File: config.mk
export PLATFORM = ihp-sg13g2
export DESIGN_NAME = mem_bus_ctrl_flat
export DESIGN_NICKNAME = d
export VERILOG_FILES = /design/src/rtl/mem_bus_ctrl_if.sv /design/src/rtl/mem_bus_ctrl.sv /design/src/flat_wrapper.sv
export SDC_FILE = /design/constraint.sdc
export NUM_CORES = 1
export LEC_CHECK = 0
export ABC_AREA = 1
export CELL_PAD_IN_SITES_DETAIL_PLACEMENT = 1
export CELL_PAD_IN_SITES_GLOBAL_PLACEMENT = 1
export CORE_MARGIN = 35
export CORE_UTILIZATION = 36
export DETAILED_ROUTE_END_ITERATION = 8
export DONT_BUFFER_PORTS = 1
export PLACE_DENSITY_LB_ADDON = 0.1
export SLEW_MARGIN = 20
export SYNTH_ARGS = -nofsm -noshare
export SYNTH_HDL_FRONTEND = slang
export SYNTH_SLANG_ARGS = --single-unit
File: constraint.sdc
create_clock -name clk -period 2 [get_ports clk]
set_input_delay 0.1 -clock clk [delete_from_list [all_inputs] [get_ports clk]]
set_output_delay 0.1 -clock clk [all_outputs]
set_load 0.02 [all_outputs]
File: src/rtl/mem_bus_ctrl_if.sv
// Pipeline-side access port and external memory bus of mem_bus_ctrl.
// master is the controller's view, slave the environment's view.
interface mem_bus_ctrl_if;
  logic        acc_req;
  logic        acc_we;
  logic [3:0]  acc_be;
  logic [31:0] paddr_in;
  logic        mmu_error_in;
  logic [31:0] wdata_in;
  logic        stall_o;
  logic [31:0] rdata_o;
  logic        done_o;
  logic        fault_o;
  logic [1:0]  fault_code_o;
  logic        bus_req_o;
  logic        bus_we_o;
  logic [31:0] bus_addr_o;
  logic [3:0]  bus_be_o;
  logic [31:0] bus_wdata_o;
  logic        bus_ack_i;
  logic [31:0] bus_rdata_i;

  modport master (
    input  acc_req, acc_we, acc_be, paddr_in,
    input  mmu_error_in, wdata_in,
    input  bus_ack_i, bus_rdata_i,
    output stall_o, rdata_o, done_o, fault_o,
    output fault_code_o,
    output bus_req_o, bus_we_o, bus_addr_o,
    output bus_be_o, bus_wdata_o
  );

  modport slave (
    output acc_req, acc_we, acc_be, paddr_in,
    output mmu_error_in, wdata_in,
    output bus_ack_i, bus_rdata_i,
    input  stall_o, rdata_o, done_o, fault_o,
    input  fault_code_o,
    input  bus_req_o, bus_we_o, bus_addr_o,
    input  bus_be_o, bus_wdata_o
  );
endinterface

File: src/rtl/mem_bus_ctrl.sv
// Memory access controller: checks alignment/MMU faults, runs one bus
// cycle with a wait-state timeout, and reports done/fault pulses.
module mem_bus_ctrl #(
  parameter int TIMEOUT = 15
) (
  input logic           clk,
  input logic           clr_n,
  mem_bus_ctrl_if.master bus
);

  localparam logic [1:0] S_IDLE  = 2'd0;
  localparam logic [1:0] S_BUS   = 2'd1;
  localparam logic [1:0] S_DONE  = 2'd2;
  localparam logic [1:0] S_FAULT = 2'd3;

  localparam logic [7:0] CNT_LAST = 8'(TIMEOUT - 1);

  logic [1:0]  r_state;
  logic [7:0]  r_cnt;
  logic [31:0] r_rdata;
  logic [31:0] r_addr;
  logic [31:0] r_wdata;
  logic [3:0]  r_be;
  logic        r_we;
  logic [1:0]  r_fcode;

  logic w_mis;
  logic w_ok;
  logic w_idle;
  logic w_busy;

  always_comb begin
    w_mis = 1'b1;
    unique case (1'b1)
      (bus.acc_be == 4'b1111):
        w_mis = (bus.paddr_in[1:0] != 2'b00);
      (bus.acc_be == 4'b0011),
      (bus.acc_be == 4'b1100):
        w_mis = bus.paddr_in[0];
      (bus.acc_be == 4'b0001),
      (bus.acc_be == 4'b0010),
      (bus.acc_be == 4'b0100),
      (bus.acc_be == 4'b1000):
        w_mis = 1'b0;
      default:
        w_mis = 1'b1;
    endcase
  end

  assign w_idle = (r_state == S_IDLE);
  assign w_busy = (r_state == S_BUS);
  assign w_ok   = bus.acc_req & ~bus.mmu_error_in & ~w_mis;

  // Gated by clr_n so the pipeline is never frozen while held in reset.
  assign bus.stall_o = clr_n & ((w_idle & w_ok) | w_busy);

  always_ff @(posedge clk or negedge clr_n) begin
    if (!clr_n) begin
      r_state <= S_IDLE;
      r_cnt   <= 8'd0;
      r_rdata <= 32'd0;
      r_addr  <= 32'd0;
      r_wdata <= 32'd0;
      r_be    <= 4'd0;
      r_we    <= 1'b0;
      r_fcode <= 2'b00;
    end else begin
      unique case (r_state)
        S_IDLE: begin
          if (bus.acc_req) begin
            if (bus.mmu_error_in) begin
              r_fcode <= 2'b01;
              r_state <= S_FAULT;
            end else if (w_mis) begin
              r_fcode <= 2'b10;
              r_state <= S_FAULT;
            end else begin
              r_addr  <= bus.paddr_in;
              r_we    <= bus.acc_we;
              r_be    <= bus.acc_be;
              r_wdata <= bus.wdata_in;
              r_cnt   <= 8'd0;
              r_state <= S_BUS;
            end
          end
        end
        S_BUS: begin
          if (bus.bus_ack_i) begin
            if (!r_we) r_rdata <= bus.bus_rdata_i;
            r_state <= S_DONE;
          end else if (r_cnt == CNT_LAST) begin
            r_fcode <= 2'b11;
            r_state <= S_FAULT;
          end else begin
            r_cnt <= r_cnt + 8'd1;
          end
        end
        default: r_state <= S_IDLE;
      endcase
    end
  end

  assign bus.rdata_o      = r_rdata;
  assign bus.done_o       = (r_state == S_DONE);
  assign bus.fault_o      = (r_state == S_FAULT);
  assign bus.fault_code_o = r_fcode;
  assign bus.bus_req_o    = w_busy;
  assign bus.bus_we_o     = r_we;
  assign bus.bus_addr_o   = r_addr;
  assign bus.bus_be_o     = r_be;
  assign bus.bus_wdata_o  = r_wdata;

endmodule

File: src/flat_wrapper.sv
// flat-port wrapper written by rule: the top's interface ports become plain ports
module mem_bus_ctrl_flat 
#(
  parameter int TIMEOUT = 15
)
  (clk, clr_n, bus_acc_req, bus_acc_we, bus_acc_be, bus_paddr_in, bus_mmu_error_in, bus_wdata_in, bus_bus_ack_i, bus_bus_rdata_i, bus_stall_o, bus_rdata_o, bus_done_o, bus_fault_o, bus_fault_code_o, bus_bus_req_o, bus_bus_we_o, bus_bus_addr_o, bus_bus_be_o, bus_bus_wdata_o);
  mem_bus_ctrl_if bus_i ();
  input logic clk;
  input logic clr_n;
  input wire logic [$bits(bus_i.acc_req)-1:0] bus_acc_req;
  input wire logic [$bits(bus_i.acc_we)-1:0] bus_acc_we;
  input wire logic [$bits(bus_i.acc_be)-1:0] bus_acc_be;
  input wire logic [$bits(bus_i.paddr_in)-1:0] bus_paddr_in;
  input wire logic [$bits(bus_i.mmu_error_in)-1:0] bus_mmu_error_in;
  input wire logic [$bits(bus_i.wdata_in)-1:0] bus_wdata_in;
  input wire logic [$bits(bus_i.bus_ack_i)-1:0] bus_bus_ack_i;
  input wire logic [$bits(bus_i.bus_rdata_i)-1:0] bus_bus_rdata_i;
  output wire logic [$bits(bus_i.stall_o)-1:0] bus_stall_o;
  output wire logic [$bits(bus_i.rdata_o)-1:0] bus_rdata_o;
  output wire logic [$bits(bus_i.done_o)-1:0] bus_done_o;
  output wire logic [$bits(bus_i.fault_o)-1:0] bus_fault_o;
  output wire logic [$bits(bus_i.fault_code_o)-1:0] bus_fault_code_o;
  output wire logic [$bits(bus_i.bus_req_o)-1:0] bus_bus_req_o;
  output wire logic [$bits(bus_i.bus_we_o)-1:0] bus_bus_we_o;
  output wire logic [$bits(bus_i.bus_addr_o)-1:0] bus_bus_addr_o;
  output wire logic [$bits(bus_i.bus_be_o)-1:0] bus_bus_be_o;
  output wire logic [$bits(bus_i.bus_wdata_o)-1:0] bus_bus_wdata_o;
  assign bus_i.acc_req = bus_acc_req;
  assign bus_i.acc_we = bus_acc_we;
  assign bus_i.acc_be = bus_acc_be;
  assign bus_i.paddr_in = bus_paddr_in;
  assign bus_i.mmu_error_in = bus_mmu_error_in;
  assign bus_i.wdata_in = bus_wdata_in;
  assign bus_i.bus_ack_i = bus_bus_ack_i;
  assign bus_i.bus_rdata_i = bus_bus_rdata_i;
  assign bus_stall_o = bus_i.stall_o;
  assign bus_rdata_o = bus_i.rdata_o;
  assign bus_done_o = bus_i.done_o;
  assign bus_fault_o = bus_i.fault_o;
  assign bus_fault_code_o = bus_i.fault_code_o;
  assign bus_bus_req_o = bus_i.bus_req_o;
  assign bus_bus_we_o = bus_i.bus_we_o;
  assign bus_bus_addr_o = bus_i.bus_addr_o;
  assign bus_bus_be_o = bus_i.bus_be_o;
  assign bus_bus_wdata_o = bus_i.bus_wdata_o;
  mem_bus_ctrl #(.TIMEOUT(TIMEOUT)) u_core (.clk(clk), .clr_n(clr_n), .bus(bus_i));
endmodule
==> results of run 1 <==
state kept, by name (all words and copies together) (netlist names):
register / flops
u_core.bus.bus_wdata_o: 32
u_core.bus.fault_code_o: 2
u_core.bus.bus_be_o: 4
u_core.r_cnt: 8
u_core.bus.bus_addr_o: 32
u_core.bus.bus_we_o: 1
u_core.r_state: 2
u_core.bus.rdata_o: 32
stage by stage:
step,power [W],cells,utilization,area [sq um]
floorplan,0.00612,472,-,8870
global placement,0.00662,483,0.366,8700
detailed placement,0.00666,483,0.366,8700
CTS,0.0101,651,0.505,12000
global route,0.0106,655,0.511,12100
finish,0.0101,655,0.511,12100
worst max path at each step:
stage,start,endpoint,slack (ns),cells past startpoint
floorplan,u_core.r_state[0]$_DFFE_PN0P_,bus_stall_o,0.99,7
global placement,u_core.r_state[0]$_DFFE_PN0P_,u_core.bus.rdata_o[3]$_DFFE_PN0P_,0.65,5
detailed placement,u_core.r_state[0]$_DFFE_PN0P_,u_core.bus.bus_wdata_o[7]$_DFFE_PN0P_,0.61,8
CTS,u_core.r_state[0]$_DFFE_PN0P_,bus_stall_o,0.52,5
global route,u_core.r_state[0]$_DFFE_PN0P_,bus_stall_o,0.45,5
finish,u_core.r_state[0]$_DFFE_PN0P_,bus_stall_o,0.58,5
routing by layer:
layer	vias to the layer above	track usage
Metal1	1946	-
Metal2	1817	0.176
Metal3	29	0.0979
Metal4	0	0
Metal5	-	0
cell type report:
class | instances | area [sq um] | share of cell area
Clock inverter | 15 | 81.6 | 0.00673
Inverter | 77 | 437 | 0.0360
Multi-Input combinational cell | 262 | 2490 | 0.205
Timing Repair Buffer | 139 | 2090 | 0.172
Sequential cell | 113 | 5540 | 0.456
Clock buffer | 49 | 1500 | 0.124
logic make-up after synthesis:
family,after synthesis,share of synthesized area
xor+xnor,1,0.00164
mux,32,0.0654
simple gates,154,0.135
compound gates,75,0.0779
buf+inv,97,0.0959
flops,113,0.624
power groups by stage:
stage                     logic [W]  registers, W  clock network, W
final                       0.00110       0.00571           0.00332
after global routing        0.00124       0.00585           0.00350
after CTS                   0.00103       0.00576           0.00336
after detailed placement   0.000904       0.00576                 0
after global placement     0.000850       0.00577                 0
after floorplan            0.000764       0.00535                 0
Yosys cell counts, types with 2 or more instances:
library cell,n
nor2b_1,4
o21ai_1,70
mux2_1,32
inv_1,75
buf_4,4
nor3_1,5
a21oi_1,3
buf_2,3
nand2b_1,2
nand2_1,102
nand3_1,15
nand2_2,4
dfrbpq_1,113
a21oi_2,2
buf_8,12
nor2_1,16
and2_1,2
worst reg2reg max path: cells and delay by family (launching register included):
| kind | cells | stage delay, ns |
|---|---|---|
| DFF | 1 | 0.22 |
| and+or+nand+nor | 3 | 0.35 |
| AOI/OAI and AO/OA | 1 | 0.13 |
| buffers and inverters | 4 | 0.59 |
timing repair:
| item | in CTS | in global routing |
|---|---|---|
| setup buffers | 0 | 0 |
| hold buffers | 104 | 4 |
| endpoints found under the hold margin | 210 | 54 |
| setup endpoints to repair | 0 | 0 |
==> flow_summary.ini, run 1 <==
[outcome]
status = finished, violations left
violations = max-fanout violations

[power_and_ir_drop]
switching_power_w = 0.00270
vdd_ir_drop_max_uv = 7400
p_comb_frac = 0.109
p_seq_frac = 0.563
p_int_w = 0.00743
powerDensity_mw_per_mm2 = 835
p_sw_frac = 0.267
power_frac_clock = 0.328
leakage_nw = 785

[routing]
wl_metal4_microns = 192
top_layer_used = Metal4
routed-wl-metal3_mm = 11.0
drt_wl_total_mm = 26.7
drt-metal2-wl_mm = 15.5
drt-initial-drc-count = 170
vias_per_cell = 5.79
ant_nets = 0
drc_errors = 0
wl_per_cell_microns = 40.7
first_pass_iters = 4
vias = 3792

[critical_path]
r2r-start = u_core.r_state[0]$_DFFE_PN0P_
worst_setup_path_start_kind = flop
cp_top_family = simple AND/OR/NAND/NOR gates
required_ns = 1.90
cp.arrival_ns = 1.32
max_stage_delay_ns = 0.24
regToRegEndpoint = u_core.bus.bus_wdata_o[12]$_DFFE_PN0P_
crit_chain = nor2_2 -> and2_1 -> nand3_1 -> buf_1 -> a21oi_1
slowest_stage = a21oi_1
crit_path_max_fanout = 8
path_class = flop to output port
reg2reg_depth = 8
worstSetupEndpointType = output port
worst-path-buf-inv = 1
regToRegSetupSlack_ns = 0.58

[yosys]
synth_cell_types = 25
syn_nets = 578
yosysWarningCount = 1
ys_seq_area_frac = 0.624
synth-main-ff-cell = dfrbpq_1
ys_ff_latch = 113
yosys.area.top_type = dfrbpq_1
syn_area_sq_mm = 0.00887
syn_area_per_cell_sq_um = 18.8
synth_top_area_frac = 0.624
synth_area_leaders = dfrbpq_1, nand2_1, o21ai_1
syn-instance-count = 472

[global_route]
grt_max_degree = 115
gr-usage-all-layers = 0.0664
grt_pass1_vias = 4142
grt_antenna_before_repair = 0
grt_overflow = 0
grt_first_pass_wirelength_mm = 36.6

[hold_path]
whs_endpoint = u_core.r_state[1]$_DFFE_PN0P_
hold_path_class = input pin to flop
min_from = bus_mmu_error_in
hold_depth = 4

[die]
taps = 0
io_pins = 213
core_area_sq_mm = 0.0237
initial_utilization = 0.374
die_y_microns = 227
rows = 40
die_w_microns = 227
die-area_sq_mm = 0.0515

[cells_and_area]
antenna_cells = 0
layout_commonest_cell = dfrbpq_1
mostFrequentLayoutCells = dfrbpq_1, dlygate4sd3_1, nand2_1, inv_1, o21ai_1
synthToLayoutAreaGrowth_pct = 36.7
final_nets = 748
fillCellCount = 1465
drive_above_1_share = 0.0992

[sta]
finClkSkew_ns = 0.00815
layout_setup_ws_ns = 0.579
setup_viol = 0
fin_crit_ns = 1.42
min_period_over_period = 0.711
slew_headroom = 0.827
worstMarginPinSlew_ns = 0.434
hold_slack_ns = 0.0859
hold_viol_final = 0
fin_tns_setup_ns = 0
max_freq_ghz = 0.704
drv_fanout = 4
slew_violations = 0
grt_setup_unrepaired = no

[cts]
clk_latency_ns = 0.37
clockBufferDepth = 3
htreeDepth = 5
cts_root_buf = buf_8
cts_resized = 0
cts_made_buffers = 49
tritoncts = done
cts_sinks = 113
cts.clk_slew.worst_paths_ns = 0.02

[placed_design]
gp_congestion = 0.560
hpwl_mm = 18.4
dp_slack_ns = 0.606
numPortBuffers = 0

[run]
max_cap_viol_count = 0
No activity file was read; power rests on OpenSTA's default activity.
==> inputs of run 2 (changes only) <==
clock period = 1.4 ns   (was 2 ns; I/O delays follow)
==> flow_summary.ini, run 2 (synthesized netlist as in run 1, its figures left out) <==
[hold_path]
hold_path_class = input pin to flop

[global_route]
grt_pass1_vias = 4177
grt_overflow = 0
grt_antenna_before_repair = 1
grt_max_degree = 115
grt_first_pass_wirelength_mm = 35.8
gr-usage-all-layers = 0.0648

[sta]
slew_violations = 0
slew_headroom = 0.903
fin_crit_ns = 1.31
setup_viol = 0
grt_setup_unrepaired = yes
hold_viol_final = 0
max_freq_ghz = 0.761
worstMarginPinSlew_ns = 0.242
finClkSkew_ns = 0.00288
drv_fanout = 3
min_period_over_period = 0.939

[cts]
cts_root_buf = buf_8
htreeDepth = 5
cts_sinks = 113
clk_latency_ns = 0.36
clockBufferDepth = 3
tritoncts = done
cts_made_buffers = 49
cts.clk_slew.worst_paths_ns = 0.02

[critical_path]
required_ns = 1.63
crit_path_max_fanout = 8
worstSetupEndpointType = flop
worst_setup_path_start_kind = flop
path_class = flop to flop
cp.arrival_ns = 1.54

[routing]
wl_metal4_microns = 392
ant_nets = 0
first_pass_iters = 4
drt-metal2-wl_mm = 14.9
wl_per_cell_microns = 39.7
drt_wl_total_mm = 26.3
routed-wl-metal3_mm = 11.0
vias = 3848
drt-initial-drc-count = 150
drc_errors = 0
top_layer_used = Metal4
vias_per_cell = 5.80

[die]
io_pins = 213
die-area_sq_mm = 0.0515
taps = 0
initial_utilization = 0.374
die_y_microns = 227
rows = 40
die_w_microns = 227
core_area_sq_mm = 0.0237

[placed_design]
post_dp_cell_area_sq_mm = 0.00874
hpwl_mm = 18.7
gp_congestion = 0.557
numPortBuffers = 0

[cells_and_area]
drive_above_1_share = 0.123
mostFrequentLayoutCells = dfrbpq_1, dlygate4sd3_1, nand2_1, inv_1, o21ai_1
fillCellCount = 1461
layout_commonest_cell = dfrbpq_1
utilization = 0.516
synthToLayoutAreaGrowth_pct = 37.9
finalInstanceArea_sq_mm = 0.0122
final_nets = 753

[power_and_ir_drop]
vdd_ir_drop_max_uv = 16900
powerDensity_mw_per_mm2 = 1180
leakage_nw = 779

[outcome]
status = finished, violations left
violations = max-fanout violations

[run]
max_cap_viol_count = 0
==> run 2: cell count changes in the layout (fill, tap and decap cells not counted), moves of 4 or more <==
cell,change
buf_1,-7
buf_2,+7
antennanp,+4
buf_4,+4
==> run 2: per-stage QoR <==
step,hold WS (ns),setup slack (ns),setup TNS (ns),cells,power [W]
2_1_floorplan,0.167,0.418,0,472,0.00874
3_3_place_gp,0.184,0.237,0,486,0.00946
3_5_place_dp,0.188,0.183,0,486,0.00952
4_1_cts,-0.147,0.0142,0,657,0.0145
5_1_grt,0.0552,-0.0258,-0.0483,664,0.0151
6_report,0.0593,0.0853,0,664,0.0145
==> run 2: path summary, 6_finish.rpt <==
| check | from | to | slack [ns] | cells past startpoint |
|---|---|---|---|---|
| max in group asynchronous | clr_n | u_core.bus.bus_addr_o[14]$_DFFE_PN0P_ | 0.76 | 3 |
| setup reg to reg | u_core.r_state[1]$_DFFE_PN0P_ | u_core.bus.bus_wdata_o[8]$_DFFE_PN0P_ | 0.09 | 8 |
| hold / removal | bus_mmu_error_in | u_core.r_state[1]$_DFFE_PN0P_ | 0.06 | 4 |
| hold reg to reg | u_core.r_cnt[6]$_DFFE_PN0P_ | u_core.r_cnt[6]$_DFFE_PN0P_ | 0.30 | 2 |
| setup / recovery | u_core.r_state[1]$_DFFE_PN0P_ | u_core.bus.bus_wdata_o[8]$_DFFE_PN0P_ | 0.09 | 8 |
| min in group asynchronous | clr_n | u_core.r_state[0]$_DFFE_PN0P_ | 0.40 | 2 |
==> run 2: report_power, final <==
group / internal [W] / switching [W]
registers: 0.00643 / 0.00171
clock network: 0.00341 / 0.00135
logic: 0.000798 / 0.000770
total: 0.0106 / 0.00383
==> run 2: layout make-up <==
class | instances | area, sq um | share of cell area
clock buffers | 49 | 1500 | 0.123
inverters | 77 | 437 | 0.0357
repair buffers | 144 | 2160 | 0.176
multi-input cells | 262 | 2490 | 0.204
diodes | 4 | 21.8 | 0.00178
clock inverters | 15 | 81.6 | 0.00667
flip-flops and latches | 113 | 5540 | 0.453
==> run 2: repair_timing <==
item	in CTS	in global routing
endpoints found under the setup margin	1	29
cloned	0	0
endpoints found under the hold margin	219	81
gates resized for setup	3	13
pin swaps	2	3
hold buffers	104	3
setup buffers	3	0
==> run 2: worst max-delay path, stage by stage, from the launching register on <==
cell	delay, ns
dfrbpq_2	0.20
nor2_2	0.10
and2_2	0.13
nand3_1	0.14
buf_8	0.12
buf_2	0.12
buf_2	0.13
buf_2	0.13
o21ai_1	0.11
==> run 2: layer usage <==
layer   up-vias  track usage
Metal2     1868        0.167
Metal4        0            0
Metal1     1952            -
Metal5        -            0
Metal3       28       0.0989
==> inputs of run 3 (changes only) <==
CORE_ASPECT_RATIO = 1.1   (was unset)
==> flow_summary.ini, run 3 (synthesized netlist as in run 1, its figures left out) <==
[sta]
layout_setup_ws_ns = 0.0925
min_period_over_period = 0.934
fin_crit_ns = 1.31
max_freq_ghz = 0.765
hold_viol_final = 0
slew_violations = 0
fin_tns_setup_ns = 0
worstMarginPinSlew_ns = 0.253
finClkSkew_ns = 0.00357
slew_headroom = 0.899
drv_fanout = 4
setup_viol = 0

[die]
die_y_microns = 235
die_w_microns = 220
die-area_sq_mm = 0.0516
core_area_sq_mm = 0.0237
initial_utilization = 0.374
io_pins = 213
taps = 0
rows = 42

[hold_path]
whs_endpoint = u_core.r_state[1]$_DFFE_PN0P_
hold_depth = 4
min_from = bus_mmu_error_in
hold_path_class = input pin to flop

[placed_design]
dp_slack_ns = 0.177
hpwl_mm = 18.5
gp_congestion = 0.566
numPortBuffers = 0

[critical_path]
r2r-start = u_core.r_state[1]$_DFFE_PN0P_
cp_top_family = buffers and inverters
worst-path-buf-inv = 3
path_class = flop to output port
reg2reg_depth = 8
cp.arrival_ns = 1.24
crit_path_frequent_cell = buf_4
crit_path_max_fanout = 7
crit_chain = nor2_2 -> and2_1 -> nand3_1 -> buf_4 -> buf_4 -> a21oi_1 -> buf_2
required_ns = 1.33
regToRegEndpoint = u_core.bus.bus_wdata_o[11]$_DFFE_PN0P_
regToRegSetupSlack_ns = 0.16
max_stage_delay_ns = 0.20
worstSetupEndpointType = output port
slowest_stage = dfrbpq_2
worst_setup_path_start_kind = flop

[cts]
tritoncts = done
clk_latency_ns = 0.36
cts_sinks = 113
clockBufferDepth = 3
cts_made_buffers = 49
cts_root_buf = buf_8
cts.clk_slew.worst_paths_ns = 0.02
htreeDepth = 5

[global_route]
grt_first_pass_wirelength_mm = 35.9
grt_overflow = 0
grt_util_metal3 = 0.0961
gr-usage-all-layers = 0.0652
grtUsagemetal4 = 0
grt_pass1_vias = 4164
busiest_layer = Metal2
grt_max_degree = 115
grtUsagemetal2 = 0.173
grt_antenna_before_repair = 0

[routing]
drc_errors = 0
drt_wl_total_mm = 26.6
drt-initial-drc-count = 153
first_pass_iters = 4
wl_per_cell_microns = 39.9
ant_nets = 0
vias_per_cell = 5.75
vias = 3833

[cells_and_area]
multi_input_area_sq_mm = 0.00249
utilization = 0.517
synthToLayoutAreaGrowth_pct = 38.2
fillCellCount = 1443
layout_commonest_cell = dfrbpq_1
antenna_cells = 0
seqCellArea_sq_mm = 0.00554
drive_above_1_share = 0.115
final_nets = 760
mostFrequentLayoutCells = dfrbpq_1, dlygate4sd3_1, nand2_1, inv_1, o21ai_1

[run]
max_cap_viol_count = 0

[outcome]
status = finished, violations left
violations = max-fanout violations

[power_and_ir_drop]
powerDensity_mw_per_mm2 = 1180
power_w = 0.0145
vdd_ir_drop_max_uv = 19600
leakage_nw = 778
-- run 3: cell count changes in the layout (fill, tap and decap cells not counted), sizes merged --
cell,before,now
buf,88,95
antennanp,4,0
-- run 3: metrics by stage --
| step | cell area, sq um | instances | hold slack (ns) |
|---|---|---|---|
| 6_report | 12300 | 667 | 0.0468 |
| 5_1_grt | 12300 | 667 | 0.0382 |
| 4_1_cts | 12100 | 662 | -0.143 |
| 3_5_place_dp | 8780 | 491 | 0.187 |
| 3_3_place_gp | 8780 | 491 | 0.183 |
| 2_1_floorplan | 8870 | 472 | 0.167 |
-- run 3: worst max-delay path by stage --
stage | startpoint | endpoint | slack, ns | cells past startpoint
final | u_core.r_state[1]$_DFFE_PN0P_ | bus_stall_o | 0.09 | 7
after global routing | u_core.r_state[1]$_DFFE_PN0P_ | bus_stall_o | -0.01 | 7
after CTS | u_core.r_state[1]$_DFFE_PN0P_ | bus_stall_o | 0.02 | 7
after detailed placement | u_core.r_state[0]$_DFFE_PN0P_ | u_core.bus.rdata_o[6]$_DFFE_PN0P_ | 0.18 | 6
after global placement | u_core.r_state[0]$_DFFE_PN0P_ | u_core.bus.bus_addr_o[20]$_DFFE_PN0P_ | 0.21 | 7
after floorplan | u_core.r_state[0]$_DFFE_PN0P_ | u_core.r_cnt[0]$_DFFE_PN0P_ | 0.42 | 7
-- run 3: routing by layer --
layer / wire length (microns) / share of wire
Metal5: 0 / 0
Metal4: 142 / 0.0053
Metal3: 10700 / 0.40
Metal2: 15700 / 0.59
-- run 3: layout make-up --
type,instances,share of cell area
clock buffers,49,0.123
flip-flops and latches,113,0.452
multi-input cells,262,0.203
inverters,77,0.0357
repair buffers,151,0.181
clock inverters,15,0.00666
-- run 3: power breakdown --
part / switching (W) / internal [W] / total (W)
clock: 0.00132 / 0.00341 / 0.00473
combinational: 0.000769 / 0.000807 / 0.00158
sequential: 0.00174 / 0.00643 / 0.00816
-- run 3: worst min-delay path, delay by kind of cell --
family           cells  cell delay, ns
AND/OR/NAND/NOR      3            0.25
AO/OA/AOI/OAI        1            0.02
-- run 3: repair_timing --
| item | 4_1_cts | 5_1_grt |
|---|---|---|
| pin swaps | 3 | 0 |
| hold buffers | 104 | 4 |
| hold endpoints to repair | 219 | 48 |
| setup endpoints to repair | 1 | 6 |
| gates resized for setup | 2 | 4 |
| setup buffers | 3 | 1 |
